<file path="src/rtl/com_csr_arb.sv">
// com_csr_arb: N-master to 1-slave CSR arbiter using the valid/ready handshake
// (write, addr, wdata, wstrb, rdata).
//   - Round-robin arbitration in IDLE (one cycle latency), with the grant
//     locked until completion.
//   - A per-transaction timeout forces an error completion that returns
//     TO_RDATA. Writes that time out are dropped.
//   - If the granted master withdraws valid, the transaction is aborted.
// Ports:
//   clk, rst_n                      clock, asynchronous active-low reset
//   m_csr_valid/write  [NM]         per-master request qualifiers
//   m_csr_addr/wdata/wstrb          packed per-master payload (master i at [i*W +: W])
//   m_csr_ready        [NM]         per-master completion
//   m_csr_rdata        [DW]         shared read data; valid only with the granted ready
//   s_csr_*                         single slave-side bundle
//   gnt_idx, busy                   current grant and GRANT-state flag
//   to_pulse, to_cnt                timeout completion pulse, saturating timeout count
module com_csr_arb #(
  parameter int          NM       = 2,
  parameter int          AW       = 16,
  parameter int          DW       = 32,
  parameter int          TO_CYC   = 1024,
  parameter logic [31:0] TO_RDATA = 32'hDEAD_BEEF,
  localparam int         SW       = DW / 8,
  localparam int         GW       = (NM > 1) ? $clog2(NM) : 1
) (
  input  logic             clk,
  input  logic             rst_n,
  input  logic [NM-1:0]    m_csr_valid,
  input  logic [NM-1:0]    m_csr_write,
  input  logic [NM*AW-1:0] m_csr_addr,
  input  logic [NM*DW-1:0] m_csr_wdata,
  input  logic [NM*SW-1:0] m_csr_wstrb,
  output logic [NM-1:0]    m_csr_ready,
  output logic [DW-1:0]    m_csr_rdata,
  output logic             s_csr_valid,
  output logic             s_csr_write,
  output logic [AW-1:0]    s_csr_addr,
  output logic [DW-1:0]    s_csr_wdata,
  output logic [SW-1:0]    s_csr_wstrb,
  input  logic             s_csr_ready,
  input  logic [DW-1:0]    s_csr_rdata,
  output logic [GW-1:0]    gnt_idx,
  output logic             busy,
  output logic             to_pulse,
  output logic [7:0]       to_cnt
);

  localparam int TW      = (TO_CYC > 1) ? $clog2(TO_CYC) : 1;
  localparam int TO_LAST = (TO_CYC > 0) ? TO_CYC - 1 : 0;
  localparam logic [DW-1:0] TO_RD = DW'(TO_RDATA);

  typedef enum logic {IDLE, GRANT} state_e;

  state_e        state_q, state_d;
  logic [GW-1:0] gnt_q,   gnt_d;
  logic [GW-1:0] ptr_q,   ptr_d;
  logic [TW-1:0] timer_q, timer_d;
  logic [7:0]    to_cnt_q, to_cnt_d;

  logic          in_grant;
  logic          gnt_valid;
  logic          complete;
  logic          timeout_hit;
  logic [GW-1:0] ptr_next;
  logic          found;
  logic [GW-1:0] pick;

  assign in_grant  = (state_q == GRANT);
  assign gnt_valid = in_grant && m_csr_valid[gnt_q];
  assign complete  = gnt_valid && s_csr_ready;
  // Slave ready in the last allowed cycle wins over the timeout.
  assign timeout_hit = (TO_CYC > 0) && gnt_valid && !s_csr_ready &&
                       (timer_q == TW'(TO_LAST));
  // Explicit wrap compare so non-power-of-two NM never lands on an unused index.
  assign ptr_next = (gnt_q == GW'(NM - 1)) ? '0 : gnt_q + 1'b1;

  // First requester at or after the round-robin pointer, wrapping NM-1 -> 0.
  always_comb begin
    int unsigned idx;
    found = 1'b0;
    pick  = '0;
    for (int unsigned k = 0; k < NM; k++) begin
      idx = 32'(ptr_q) + k;
      if (idx >= NM) idx = idx - NM;
      if (!found && m_csr_valid[GW'(idx)]) begin
        found = 1'b1;
        pick  = GW'(idx);
      end
    end
  end

  // State register
  always_ff @(posedge clk or negedge rst_n) begin
    if (!rst_n) begin
      state_q  <= IDLE;
      gnt_q    <= '0;
      ptr_q    <= '0;
      timer_q  <= '0;
      to_cnt_q <= '0;
    end else begin
      state_q  <= state_d;
      gnt_q    <= gnt_d;
      ptr_q    <= ptr_d;
      timer_q  <= timer_d;
      to_cnt_q <= to_cnt_d;
    end
  end

  // Next-state logic
  always_comb begin
    state_d  = state_q;
    gnt_d    = gnt_q;
    ptr_d    = ptr_q;
    timer_d  = timer_q;
    to_cnt_d = to_cnt_q;
    case (state_q)
      IDLE: begin
        timer_d = '0;
        if (found) begin
          gnt_d   = pick;
          state_d = GRANT;
        end
      end
      GRANT: begin
        // Abort, normal completion and timeout all release the grant the same way.
        if (!gnt_valid || complete || timeout_hit) begin
          state_d = IDLE;
          ptr_d   = ptr_next;
          timer_d = '0;
          if (timeout_hit && (to_cnt_q != 8'hFF)) to_cnt_d = to_cnt_q + 8'd1;
        end else if (TO_CYC > 0) begin
          timer_d = timer_q + 1'b1;
        end
      end
      default: state_d = IDLE;
    endcase
  end

  // Output logic
  always_comb begin
    m_csr_ready = '0;
    m_csr_rdata = '0;
    s_csr_valid = 1'b0;
    s_csr_write = 1'b0;
    s_csr_addr  = '0;
    s_csr_wdata = '0;
    s_csr_wstrb = '0;
    to_pulse    = 1'b0;
    if (in_grant) begin
      s_csr_valid        = gnt_valid && !timeout_hit;
      s_csr_write        = m_csr_write[gnt_q];
      s_csr_addr         = m_csr_addr[32'(gnt_q)*AW +: AW];
      s_csr_wdata        = m_csr_wdata[32'(gnt_q)*DW +: DW];
      s_csr_wstrb        = m_csr_wstrb[32'(gnt_q)*SW +: SW];
      m_csr_ready[gnt_q] = complete || timeout_hit;
      m_csr_rdata        = timeout_hit ? TO_RD : s_csr_rdata;
      to_pulse           = timeout_hit;
    end
  end

  assign gnt_idx = gnt_q;
  assign busy    = in_grant;
  assign to_cnt  = to_cnt_q;

endmodule

</file>
<file path="config.mk">
export PLATFORM = asap7
export DESIGN_NAME = com_csr_arb
export DESIGN_NICKNAME = d
export VERILOG_FILES = /design/src/rtl/com_csr_arb.sv
export SDC_FILE = /design/constraint.sdc
export NUM_CORES = 1
export LEC_CHECK = 0
export BUFFER_PORTS_ARGS = -buffer_cell BUFx4_ASAP7_75t_R
export CAP_MARGIN = 20
export CORE_MARGIN = 1
export CORE_UTILIZATION = 40
export CORNER = WC
export DETAILED_ROUTE_END_ITERATION = 8
export GPL_TIMING_DRIVEN = 0
export PLACE_DENSITY = 0.84
export SYNTH_ARGS = -nofsm -noshare
export SYNTH_HDL_FRONTEND = slang
export SYNTH_SLANG_ARGS = --single-unit
</file>
<file path="constraint.sdc">
# times in ps, capacitances in fF
create_clock -name clk -period 650 [get_ports clk]
set_input_delay 162.5 -clock clk [delete_from_list [all_inputs] [get_ports clk]]
set_output_delay 162.5 -clock clk [all_outputs]
set_load 2 [all_outputs]
</file>
* Word level (Yosys, flattened, before mapping)
Index checks and enable logic that the tools add are counted.
Word-level totals: bits in registers 21, input bits 143, output and inout bits 99, word-level logic and storage cells 73
Operators by class: add/subtract/negate cells 6, $lt $le $gt $ge 6, equality and inequality tests 2, shift-type cells 3, multiplexer cells 31, bitwise logic cells 2, reduce and logical (&&, ||, !) cells 18
Operators by type and width (count):
- 32-bit 2-to-1 mux | 3
- 64-bit by 7-bit indexed part select with 32-bit output | 1
- 32-bit by 6-bit indexed part select with 16-bit output | 1
- 1-bit 2-to-1 mux | 21
- 10-bit one-hot mux with 2 select lines | 1
- 16-bit 2-to-1 mux | 1
- 10-bit by 1-bit adder with 10-bit output (second input constant) | 1
- 10-bit equality test (second input constant) | 1
- 10-bit 2-to-1 mux | 1
- 8-bit by 1-bit adder with 8-bit output (second input constant) | 1
- 1-bit logical AND | 8
- 8-bit inequality test (second input constant) | 1
- 8-bit by 4-bit indexed part select with 4-bit output | 1
- 1-bit by 2-bit < comparator with 1-bit output (second input constant) | 3
- 1-bit logical NOT | 4
- 4-bit 2-to-1 mux | 1
- 2-bit AND reduction | 2
- 1-bit logical OR | 3
- 3-bit AND reduction | 1
- 1-bit by 1-bit adder with 2-bit output (second input constant) | 1
- 2-bit bitwise AND | 1
- 1-bit by 2-bit >= comparator with 1-bit output (second input constant) | 1
- 2-bit >= comparator (second input constant) | 1
- 2-bit 2-to-1 mux | 1
- 6 further kinds | 7

* Logic depth before layout (Yosys ltp)
Gate-level depths: netlist (run 1).
depth after elaboration 10, mapped depth 7, depth with buffers taken out 6

* Worst setup path after synthesis (run 1)
No wires, ideal clock.
path kind register to output, start register timer_q[0], end output port m_csr_rdata[10], arrival 464.7 ps, slack 22.8 ps, stages on the path, launching flop included 7, path buffers 1, path through DFFASRHQNx1 -> OR5x1 -> OR3x1 -> OR3x1 -> INVx2 -> BUFx3 -> OA21x2
On the way: cells in the longest elaborated chain, start to end 4
RTL lines:
- start, declared | RTL line 57 | logic [TW-1:0] timer_q, timer_d;
- start signal, assigned | RTL line 104 | timer_q <= timer_d;
- 10-bit equality test | RTL line 73 | (timer_q == TW'(TO_LAST));
- 1-bit logical AND | RTL line 72 | assign timeout_hit = (TO_CYC > 0) && gnt_valid && !s_csr_ready &&
- 32-bit 2-to-1 mux | RTL line 156 | m_csr_rdata = timeout_hit ? TO_RD : s_csr_rdata;
- 32-bit 2-to-1 mux | RTL line 149 | if (in_grant) begin
- end, declared | RTL line 34 | output logic [DW-1:0] m_csr_rdata,
Every way passes these cells.

* Worst setup path after layout (run 1)
start register timer_q[2], end output port m_csr_rdata[11]
The elaborated chain is that of the path after synthesis.

==> results of run 1 <==
## flip-flops by register name (all words and copies together) (netlist names)
register	flops
ptr_q	1
busy	1
to_cnt	8
timer_q	10
gnt_idx	1
## path summary, 6_finish.rpt
path	start	to	slack, ps	cells after the start
worst max-delay path	timer_q[2]$_DFF_PN0_	m_csr_rdata[11]	-24	7
worst min-delay path	to_cnt[7]$_DFFE_PN0P_	to_cnt[7]$_DFFE_PN0P_	81	1
worst max register to register	timer_q[2]$_DFF_PN0_	to_cnt[3]$_DFFE_PN0P_	158	6
worst min register to register	to_cnt[7]$_DFFE_PN0P_	to_cnt[7]$_DFFE_PN0P_	81	1
max in group asynchronous	rst_n	to_cnt[0]$_DFFE_PN0P_	527	1
min in group asynchronous	rst_n	timer_q[4]$_DFF_PN0_	92	1
## timing repair
item | in CTS | in global routing
setup endpoints to repair | 34 | 72
gates resized for setup | 61 | 7
pin swaps | 7 | 3
setup buffers | 9 | 1
gates cloned | 2 | 0
## power groups by stage
stage / Clock [mW] / Sequential [mW] / Combinational [mW]
6_report: 0.0137 / 0.0243 / 0.295
5_1_grt: 0.0145 / 0.0245 / 0.307
4_1_cts: 0.0136 / 0.0243 / 0.295
3_5_place_dp: 0 / 0.0254 / 0.287
3_3_place_gp: 0 / 0.0253 / 0.284
2_1_floorplan: 0 / 0.0251 / 0.177
## routing by layer
metal	wire length [um]	part of all wire [%]	global-route usage [%]
M5	124	9.2	5.70
M4	222	17	5.88
M7	0	0	0
M6	0	0	0
M2	418	31	25.6
M3	578	43	23.6
## cells in the mapped netlist
cell type,instances
AOI21x1,2
AND4x1,1
AND2x2,112
NAND2x1,6
AO32x1,1
OA21x2,27
AND3x1,18
XNOR2x1,3
BUFx6f,1
OR2x2,4
BUFx2,25
BUFx3,1
NOR2x1,2
OAI21x1,5
OR3x1,9
OR5x1,2
OR4x1,5
INVx1,11
TIEHIx1,1
XOR2x2,3
INVx2,1
XNOR2x2,1
DFFASRHQNx1,21
AO21x1,56
## metrics by stage
step	area [sq um]	util [%]	setup WS [ps]	setup TNS [ps]	instances
global route	64.5	76.1	-34.7	-1028	663
finish	64.5	76.1	-23.8	-659	663
CTS	64.3	75.9	-14.9	-396	662
floorplan	35.3	-	22.8	0	338
detailed placement	61.9	73.0	-45.7	-797	647
global placement	61.9	73.0	-40.5	-669	647
## critical path, cell delays in order, from the launching register on
cell and delay, ps:
DFFASRHQNx1 106, OR5x1 86, OR3x1 55, OR3x2 70
INVx4 30, BUFx6f 33, OA21x2 34, BUFx6f 26
## kinds of logic (layout without fill, tap and decap cells)
family,after synthesis,in the layout
simple gates,159,159
other cells,1,21
xor+xnor,7,7
flops,21,21
compound gates,91,91
buf+inv,39,296
## final cells by class
type / count / area (sq um)
tie cells: 21 / 0.919
inverters: 12 / 0.569
plain buffers: 27 / 2.17
flip-flops and latches: 21 / 7.96
well taps: 68 / 1.98
multi-input cells: 257 / 23.8
clock buffers: 4 / 0.292
fillers: 466 / 20.3
repair buffers: 253 / 26.8
## cells in the final DEF (no fill, tap or decap), drive strengths merged
cell,netlist,final
OR4,5,5
AND3,18,18
OR5,2,2
XOR2,3,3
DFFASRHQN,21,21
TIEHI,1,21
NOR2,2,2
AO32,1,1
AND4,1,1
AND2,112,112
OR2,4,4
NAND2,6,6
OA21,27,27
AOI21,2,2
AO21,56,56
BUF,27,284
XNOR2,4,4
OAI21,5,5
INV,12,12
OR3,9,9
==> results_dict.tcl, run 1 <==
set metrics [dict create \
    critPathLaunchType "flop" \
    antenna_left 0 \
    finalMaxSlewViolations 0 \
    hold_path.class "reg2reg" \
    grt-ovfl-total 0 \
    maxCapViolations 0 \
    fin_crit_ps 674 \
    p_int_mw 0.204 \
    synthToLayoutAreaGrowth_pct 87.5 \
    hpwlAfterDp_mm 1.13 \
    synth-seq-area-share_pct 23.1 \
    skew_ps 6.51 \
    fp.dieW_um 11.3 \
    wire_per_inst_um 2.03 \
    seqPwrFrac_pct 7.3 \
    syn_avg_cell_area_sq_um 0.108 \
    status "finished, violations left" \
    cts_sinks 21 \
    cts_tree "done" \
    worst_slew_pin_slew_ps 78.9 \
    numPortBuffers 241 \
    clock.fmax_mhz 1480 \
    fin_crit_sh_pct 104 \
    violations "setup timing" \
    synth_compound_area_share_pct 25.0 \
    cts_root_buf "BUFx2" \
    finalSetupViolations 32 \
    ys_ff_latch 21 \
    die_h_um 11.3 \
    fin_ws_ps -23.8 \
    yosysWarnings 1 \
    critPathKind "reg2out" \
    dieArea_sq_um 127 \
    gp_congestion 0.585 \
    cts_hold_buf 0 \
    cp-end-kind "output port" \
    power_density_nw_per_um2 5160 \
    synth_comb_area_leader "simple AND/OR/NAND/NOR gates" \
    num_io_pins 242 \
    power.total_mw 0.333 \
    synth_area_sq_um 34.4 \
    grt_max_degree 22 \
    floorplan.initialDensity_pct 40.6 \
    cp_max_fo 7 \
    drtIter0Drc 42 \
    grt_pass1_vias 3854 \
    syn_inst 318 \
    drtPass1Iterations 3 \
    fp-row-count 34 \
    drc 0 \
    pwr-share-clk_pct 4.1 \
    insertion_delay_ps 70 \
    max-slew-margin-rel_pct 75.3 \
    synth_top_area_share_pct 28.5 \
    rsz0062_at_grt "yes" \
    vias_per_cell 6.07 \
    ctsHtreeMaxLevel 1 \
    combPwrFrac_pct 88.6 \
    grt_pass1_wl_mm 1.99 \
    clk_pin_slew_ps 54 \
    yosys.area.top_type "AND2x2" \
    peakVddDrop_mv 1.65 \
    required_ps 488 \
    synth-simple-area-share_pct 40.8 \
    synth-xor-area-share_pct 3.39 \
    dr_total_vias 4025 \
    core_area_sq_um 84.8 \
    hold_viol_final 0 \
    synth_fa_ha_area_share_pct 0 \
    drive_gt1_share_pct 72.8 \
    synth.distinct_cells 24 \
    switching_share_pct 38.3 \
    clockBufferDepth 2 \
    cts_buffers 3 \
    layout.nets 739 \
    p_sw_mw 0.127 \
    synth_area_leaders "AND2x2, DFFASRHQNx1, AO21x1" \
    finalWirelength_mm 1.34 \
    power.leakage_nw 1030 \
    cp.arrival_ps 511 \
    diodes 0 \
    grt_usage_pct 12.3 \
    timing.hold.ws_ps 80.5 \
]
Power figures use the tool's default switching activity.
==> run 2: changes to the inputs <==
==> constraint.sdc (replaced) <==
# times in ps, capacitances in fF
create_clock -name clk -period 650 [get_ports clk]
set_input_delay 130 -clock clk [delete_from_list [all_inputs] [get_ports clk]]
set_output_delay 130 -clock clk [all_outputs]
set_load 2 [all_outputs]
==> run 2 against run 1 <==
Compared with the run above:
- the run now ends clean
- routed wire length fell by 2.4%
- worst hold slack got worse by 21 ps
- die area did not move
- clock-buffer cell count did not move
- via count fell by 1.4%
- maximum frequency rose by 4.5%
- sequential power barely moved
- critical path type unchanged
- critical endpoint is now m_csr_rdata[10]
- largest cell class unchanged
==> results_dict.tcl, run 2 (synthesized netlist as in run 1, its figures left out) <==
set metrics [dict create \
    core_area_sq_um 84.8 \
    fin_crit_sh_pct 99.2 \
    synthToLayoutAreaGrowth_pct 83.3 \
    cp_max_fo 10 \
    cts_buffers 3 \
    setup_tns_ps 0 \
    peakVddDrop_mv 1.61 \
    top_register "timer_q" \
    largest_reg_flops 10 \
    cts_hold_buf 0 \
    ctsHtreeMaxLevel 1 \
    fp-row-count 34 \
    layout.nets 737 \
    cp.arrival_ps 515 \
    cp-end-kind "output port" \
    fp.dieW_um 11.3 \
    grt_max_degree 22 \
    grt_pass1_vias 3797 \
    cts_tree "done" \
    drive_gt1_share_pct 72.7 \
    hold_viol_final 0 \
    critPathLaunchType "flop" \
    power_density_nw_per_um2 5140 \
    worst_slew_pin_slew_ps 78.2 \
    floorplan.initialDensity_pct 40.6 \
    hpwlAfterDp_mm 1.13 \
    maxCapViolations 0 \
    power.leakage_nw 975 \
    final_common_cell "BUFx4" \
    placed_cells 647 \
    diodes 0 \
    drc 0 \
    drtIter0Drc 44 \
    critPathKind "reg2out" \
    dr_total_vias 3967 \
    hold_path.class "in2async" \
    wire_per_inst_um 1.98 \
    rsz0062_at_grt "yes" \
    drtPass1Iterations 2 \
    dieArea_sq_um 127 \
    nFillCells 485 \
    routedLengthm2_um 412 \
    layout_common_cells "BUFx4, AND2x2, AO21x1" \
    antenna_left 0 \
    finalSetupViolations 0 \
    clk_pin_slew_ps 54 \
    power.total_mw 0.324 \
    finalWirelength_mm 1.31 \
    max-slew-margin-rel_pct 75.6 \
    finalMaxSlewViolations 0 \
    num_io_pins 242 \
    status "completed" \
    grt_pass1_wl_mm 1.94 \
    clockBufferDepth 2 \
    wl_m3_um 564 \
    cts_root_buf "BUFx2" \
    vias_per_cell 6.00 \
    dr_wl_m4_um 216 \
    grt_usage_pct 12.1 \
    numPortBuffers 241 \
    instances_no_fill 661 \
    timing.hold.ws_ps 59.5 \
    cts_sinks 21 \
    required_ps 520 \
    grt-ovfl-total 0 \
    die_h_um 11.3 \
    gp_congestion 0.585 \
    skew_ps 7.57 \
    clock.fmax_mhz 1550 \
    insertion_delay_ps 70 \
    fin_crit_ps 645 \
]
-- run 2: final timing paths --
check / from / to / slack (ps) / cells past startpoint
worst max register to register: timer_q[2]$_DFF_PN0_ / to_cnt[3]$_DFFE_PN0P_ / 163 / 6
min in group clk: to_cnt[7]$_DFFE_PN0P_ / to_cnt[7]$_DFFE_PN0P_ / 81 / 1
worst max-delay path: timer_q[2]$_DFF_PN0_ / m_csr_rdata[10] / 5 / 7
worst min-delay path: rst_n / timer_q[4]$_DFF_PN0_ / 59 / 1
worst min register to register: to_cnt[7]$_DFFE_PN0P_ / to_cnt[7]$_DFFE_PN0P_ / 81 / 1
max in group asynchronous: rst_n / to_cnt[0]$_DFFE_PN0P_ / 558 / 1
-- run 2: critical path, stage by stage, from the launching register on --
cell,delay [ps]
DFFASRHQNx1,105
OR5x1,86
OR3x1,55
OR3x2,67
INVx3,26
BUFx6f,35
OA21x2,33
BUFx4,36
-- run 2: report_power, final --
group          total (mW)  switching [mW]  internal, mW
Sequential         0.0243         0.00140        0.0229
Clock              0.0136         0.00872       0.00488
Combinational       0.286           0.115         0.170
Total               0.324           0.125         0.198
-- run 2: through the flow --
| step | setup WS, ps | utilization [%] | area (sq um) |
|---|---|---|---|
| 3_3_place_gp | -8.01 | 73.0 | 61.9 |
| 5_1_grt | -7.55 | 74.4 | 63.1 |
| 3_5_place_dp | -13.2 | 73.0 | 61.9 |
| 2_1_floorplan | 55.3 | - | 35.3 |
| 4_1_cts | 5.03 | 74.2 | 62.9 |
| 6_report | 5.02 | 74.4 | 63.1 |
-- run 2: final cells by class --
| class | count | area [sq um] | share of cell area (%) |
|---|---|---|---|
| Sequential cell | 21 | 7.96 | 12.6 |
| Tap cell | 68 | 1.98 | 3.14 |
| Clock buffer | 4 | 0.292 | 0.462 |
| Buffer | 27 | 2.11 | 3.35 |
| Timing Repair Buffer | 251 | 25.4 | 40.3 |
| Tie cell | 21 | 0.919 | 1.46 |
| Inverter | 12 | 0.554 | 0.878 |
| Multi-Input combinational cell | 257 | 23.8 | 37.8 |
-- run 2: repair_timing --
action	4_1_cts	5_1_grt
gates resized for setup	3	9
setup buffers	9	1
endpoints found under the setup margin	34	32
pin swaps	3	4
-- run 2: per-layer routing --
metal  share of wire (%)  track usage, %
M7                     0               0
M5                   8.9            5.43
M6                     0               0
M2                    31            25.8
M3                    43            22.7
M4                    16            5.49
==> run 3: changes to the inputs <==
CORE_UTILIZATION = 37   (was 40)
PLACE_DENSITY = 0.82   (was 0.84)
RECOVER_POWER = 25   (was default)
clock period = 580 ps   (was 650 ps; I/O delays follow)
==> run 3 against run 2 <==
Compared with the run above:
- the flow now finishes with violations (setup timing)
- critical path depth unchanged
- clock-buffer cell count unchanged
- non-clock buffer count is 7 higher
- sequential share of layout area decreased by 0.41 points
- register-to-register slack got worse by 72 ps
- global-route usage decreased by 0.21 points
- sequential cell count stayed put
- cell area increased by 3.4%
- worst setup slack got worse by 47 ps
- worst hold slack lost 5.0 ps
- critical endpoint is now m_csr_rdata[7]
==> results_dict.tcl, run 3 (synthesized netlist as in run 1, its figures left out) <==
set metrics [dict create \
    path_delay_family "simple AND/OR/NAND/NOR gates" \
    wl_m3_um 587 \
    reg2reg_depth 8 \
    crit_buf_inv 3 \
    fin_ws_ps -42.4 \
    top_register "timer_q" \
    skew_ps 6.22 \
    maxCapViolations 0 \
    cp-end-kind "output port" \
    r2r_slack_ps 91 \
    finalWirelength_mm 1.37 \
    hpwlAfterDp_mm 1.18 \
    slowest_stage "DFFASRHQNx1" \
    power.leakage_nw 1050 \
    clock.fmax_mhz 1610 \
    synthToLayoutAreaGrowth_pct 89.5 \
    numPortBuffers 241 \
    final-seq-area_sq_um 7.96 \
    hold_path.class "in2async" \
    ctsHtreeMaxLevel 1 \
    fin_crit_ps 622 \
    final_common_cell "BUFx4" \
    finalMaxSlewViolations 0 \
    core_area_sq_um 90.8 \
    cp_max_fo 8 \
    grt-ovfl-total 0 \
    vias_per_cell 6.09 \
    fp.dieW_um 11.6 \
    slowest_delay_ps 103 \
    dieArea_sq_um 136 \
    insertion_delay_ps 71 \
    dr_total_vias 4077 \
    cts_tree "done" \
    wire_per_inst_um 2.05 \
    grt_max_degree 22 \
    layout.nets 744 \
    critPathKind "reg2out" \
    violations "setup timing" \
    grt_pass1_wl_mm 2.06 \
    cp.arrival_ps 506 \
    grt_pass1_vias 3879 \
    drc 0 \
    fp-row-count 35 \
    antenna_left 0 \
    reg2reg_to "to_cnt[5]$_DFFE_PN0P_" \
    cts_sinks 21 \
    cts_buffers 3 \
    gp_congestion 0.561 \
    hold_viol_final 0 \
    crit_chain "OR5x1 > OR3x1 > OR3x2 > INVx4 > BUFx6f > OA21x2 > BUFx6f" \
    finalSetupViolations 34 \
    final_util_pct 71.8 \
    drtIter0Drc 44 \
    largest_reg_flops 10 \
    floorplan.initialDensity_pct 37.9 \
    clk_pin_slew_ps 54 \
    drtPass1Iterations 2 \
    max-slew-margin-rel_pct 57.2 \
    die_h_um 11.6 \
    path_common_cell "BUFx6f" \
    grt_usage_pct 11.8 \
    routedLengthm2_um 436 \
    timing.hold.ws_ps 54.5 \
    critPathLaunchType "flop" \
    r2r_start "timer_q[0]$_DFF_PN0_" \
    status "finished, violations left" \
    cts_root_buf "BUFx2" \
    diodes 0 \
    worst_slew_pin_slew_ps 137 \
    nFillCells 522 \
    clockBufferDepth 2 \
    power_density_nw_per_um2 5820 \
    dr_wl_m4_um 227 \
    rsz0062_at_grt "yes" \
    drive_gt1_share_pct 73.3 \
    peakVddDrop_mv 2.27 \
    fin_crit_sh_pct 107 \
    num_io_pins 242 \
    multi_input_area_sq_um 23.8 \
    required_ps 464 \
    layout_common_cells "BUFx4, AND2x2, AO21x1" \
]
## run 3: metal layers
layer	up-vias	global-route usage (%)	share of wire, %
M1	1589	-	-
M2	1984	24.5	32
M3	358	22.6	43
M4	146	5.97	17
M5	0	5.23	8.7
M6	0	0	0
M7	-	0	0
## run 3: layout make-up
| type | instances | share of cell area [%] |
|---|---|---|
| tap | 70 | 3.13 |
| clock buffer | 4 | 0.648 |
| timing repair buffer | 258 | 41.8 |
| tie | 21 | 1.41 |
| multi-input combinational | 257 | 36.5 |
| sequential | 21 | 12.2 |
| inverter | 12 | 0.917 |
| buffer | 27 | 3.38 |
## run 3: what timing repair did
| action | in CTS | in global routing |
|---|---|---|
| hold buffers | 0 | 0 |
| endpoints found under the setup margin | 74 | 73 |
| gates resized for setup | 69 | 7 |
| pin swaps | 7 | 6 |
| gates cloned | 2 | 0 |
| setup buffers | 11 | 5 |
## run 3: how the worst max path moves through the flow
stage	endpoint	cells after the start	startpoint	slack [ps]
after floorplan	m_csr_rdata[10]	6	timer_q[1]$_DFF_PN0_	3
after global placement	m_csr_rdata[15]	7	timer_q[1]$_DFF_PN0_	-58
after detailed placement	m_csr_rdata[7]	7	timer_q[0]$_DFF_PN0_	-63
after CTS	s_csr_valid	6	timer_q[0]$_DFF_PN0_	-37
after global routing	m_csr_rdata[7]	7	timer_q[0]$_DFF_PN0_	-54
final	m_csr_rdata[7]	7	timer_q[0]$_DFF_PN0_	-42
## run 3: per-stage QoR
step	TNS (ps)	cell area (sq um)	total power, mW	setup WS (ps)	std cells
after floorplan	0	35.3	0.226	3.29	338
after global placement	-1316	61.9	0.347	-58.0	649
after detailed placement	-1427	61.9	0.350	-63.4	649
after CTS	-1122	64.8	0.381	-37.0	666
after global routing	-1688	65.2	0.395	-53.7	670
final	-1288	65.2	0.379	-42.4	670
## run 3: worst register-to-register path, stage delays in order, from the launching register on
cell and delay (ps):
DFFASRHQNx1 103, OR5x1 85, OR3x1 55, OR3x2 69, INVx4 30, BUFx2 34
BUFx2 28, AO21x1 28, OA21x2 32
## run 3: power breakdown
part	internal (mW)	switching (mW)
sequential	0.0256	0.00154
clock	0.00983	0.0100
combinational	0.199	0.132
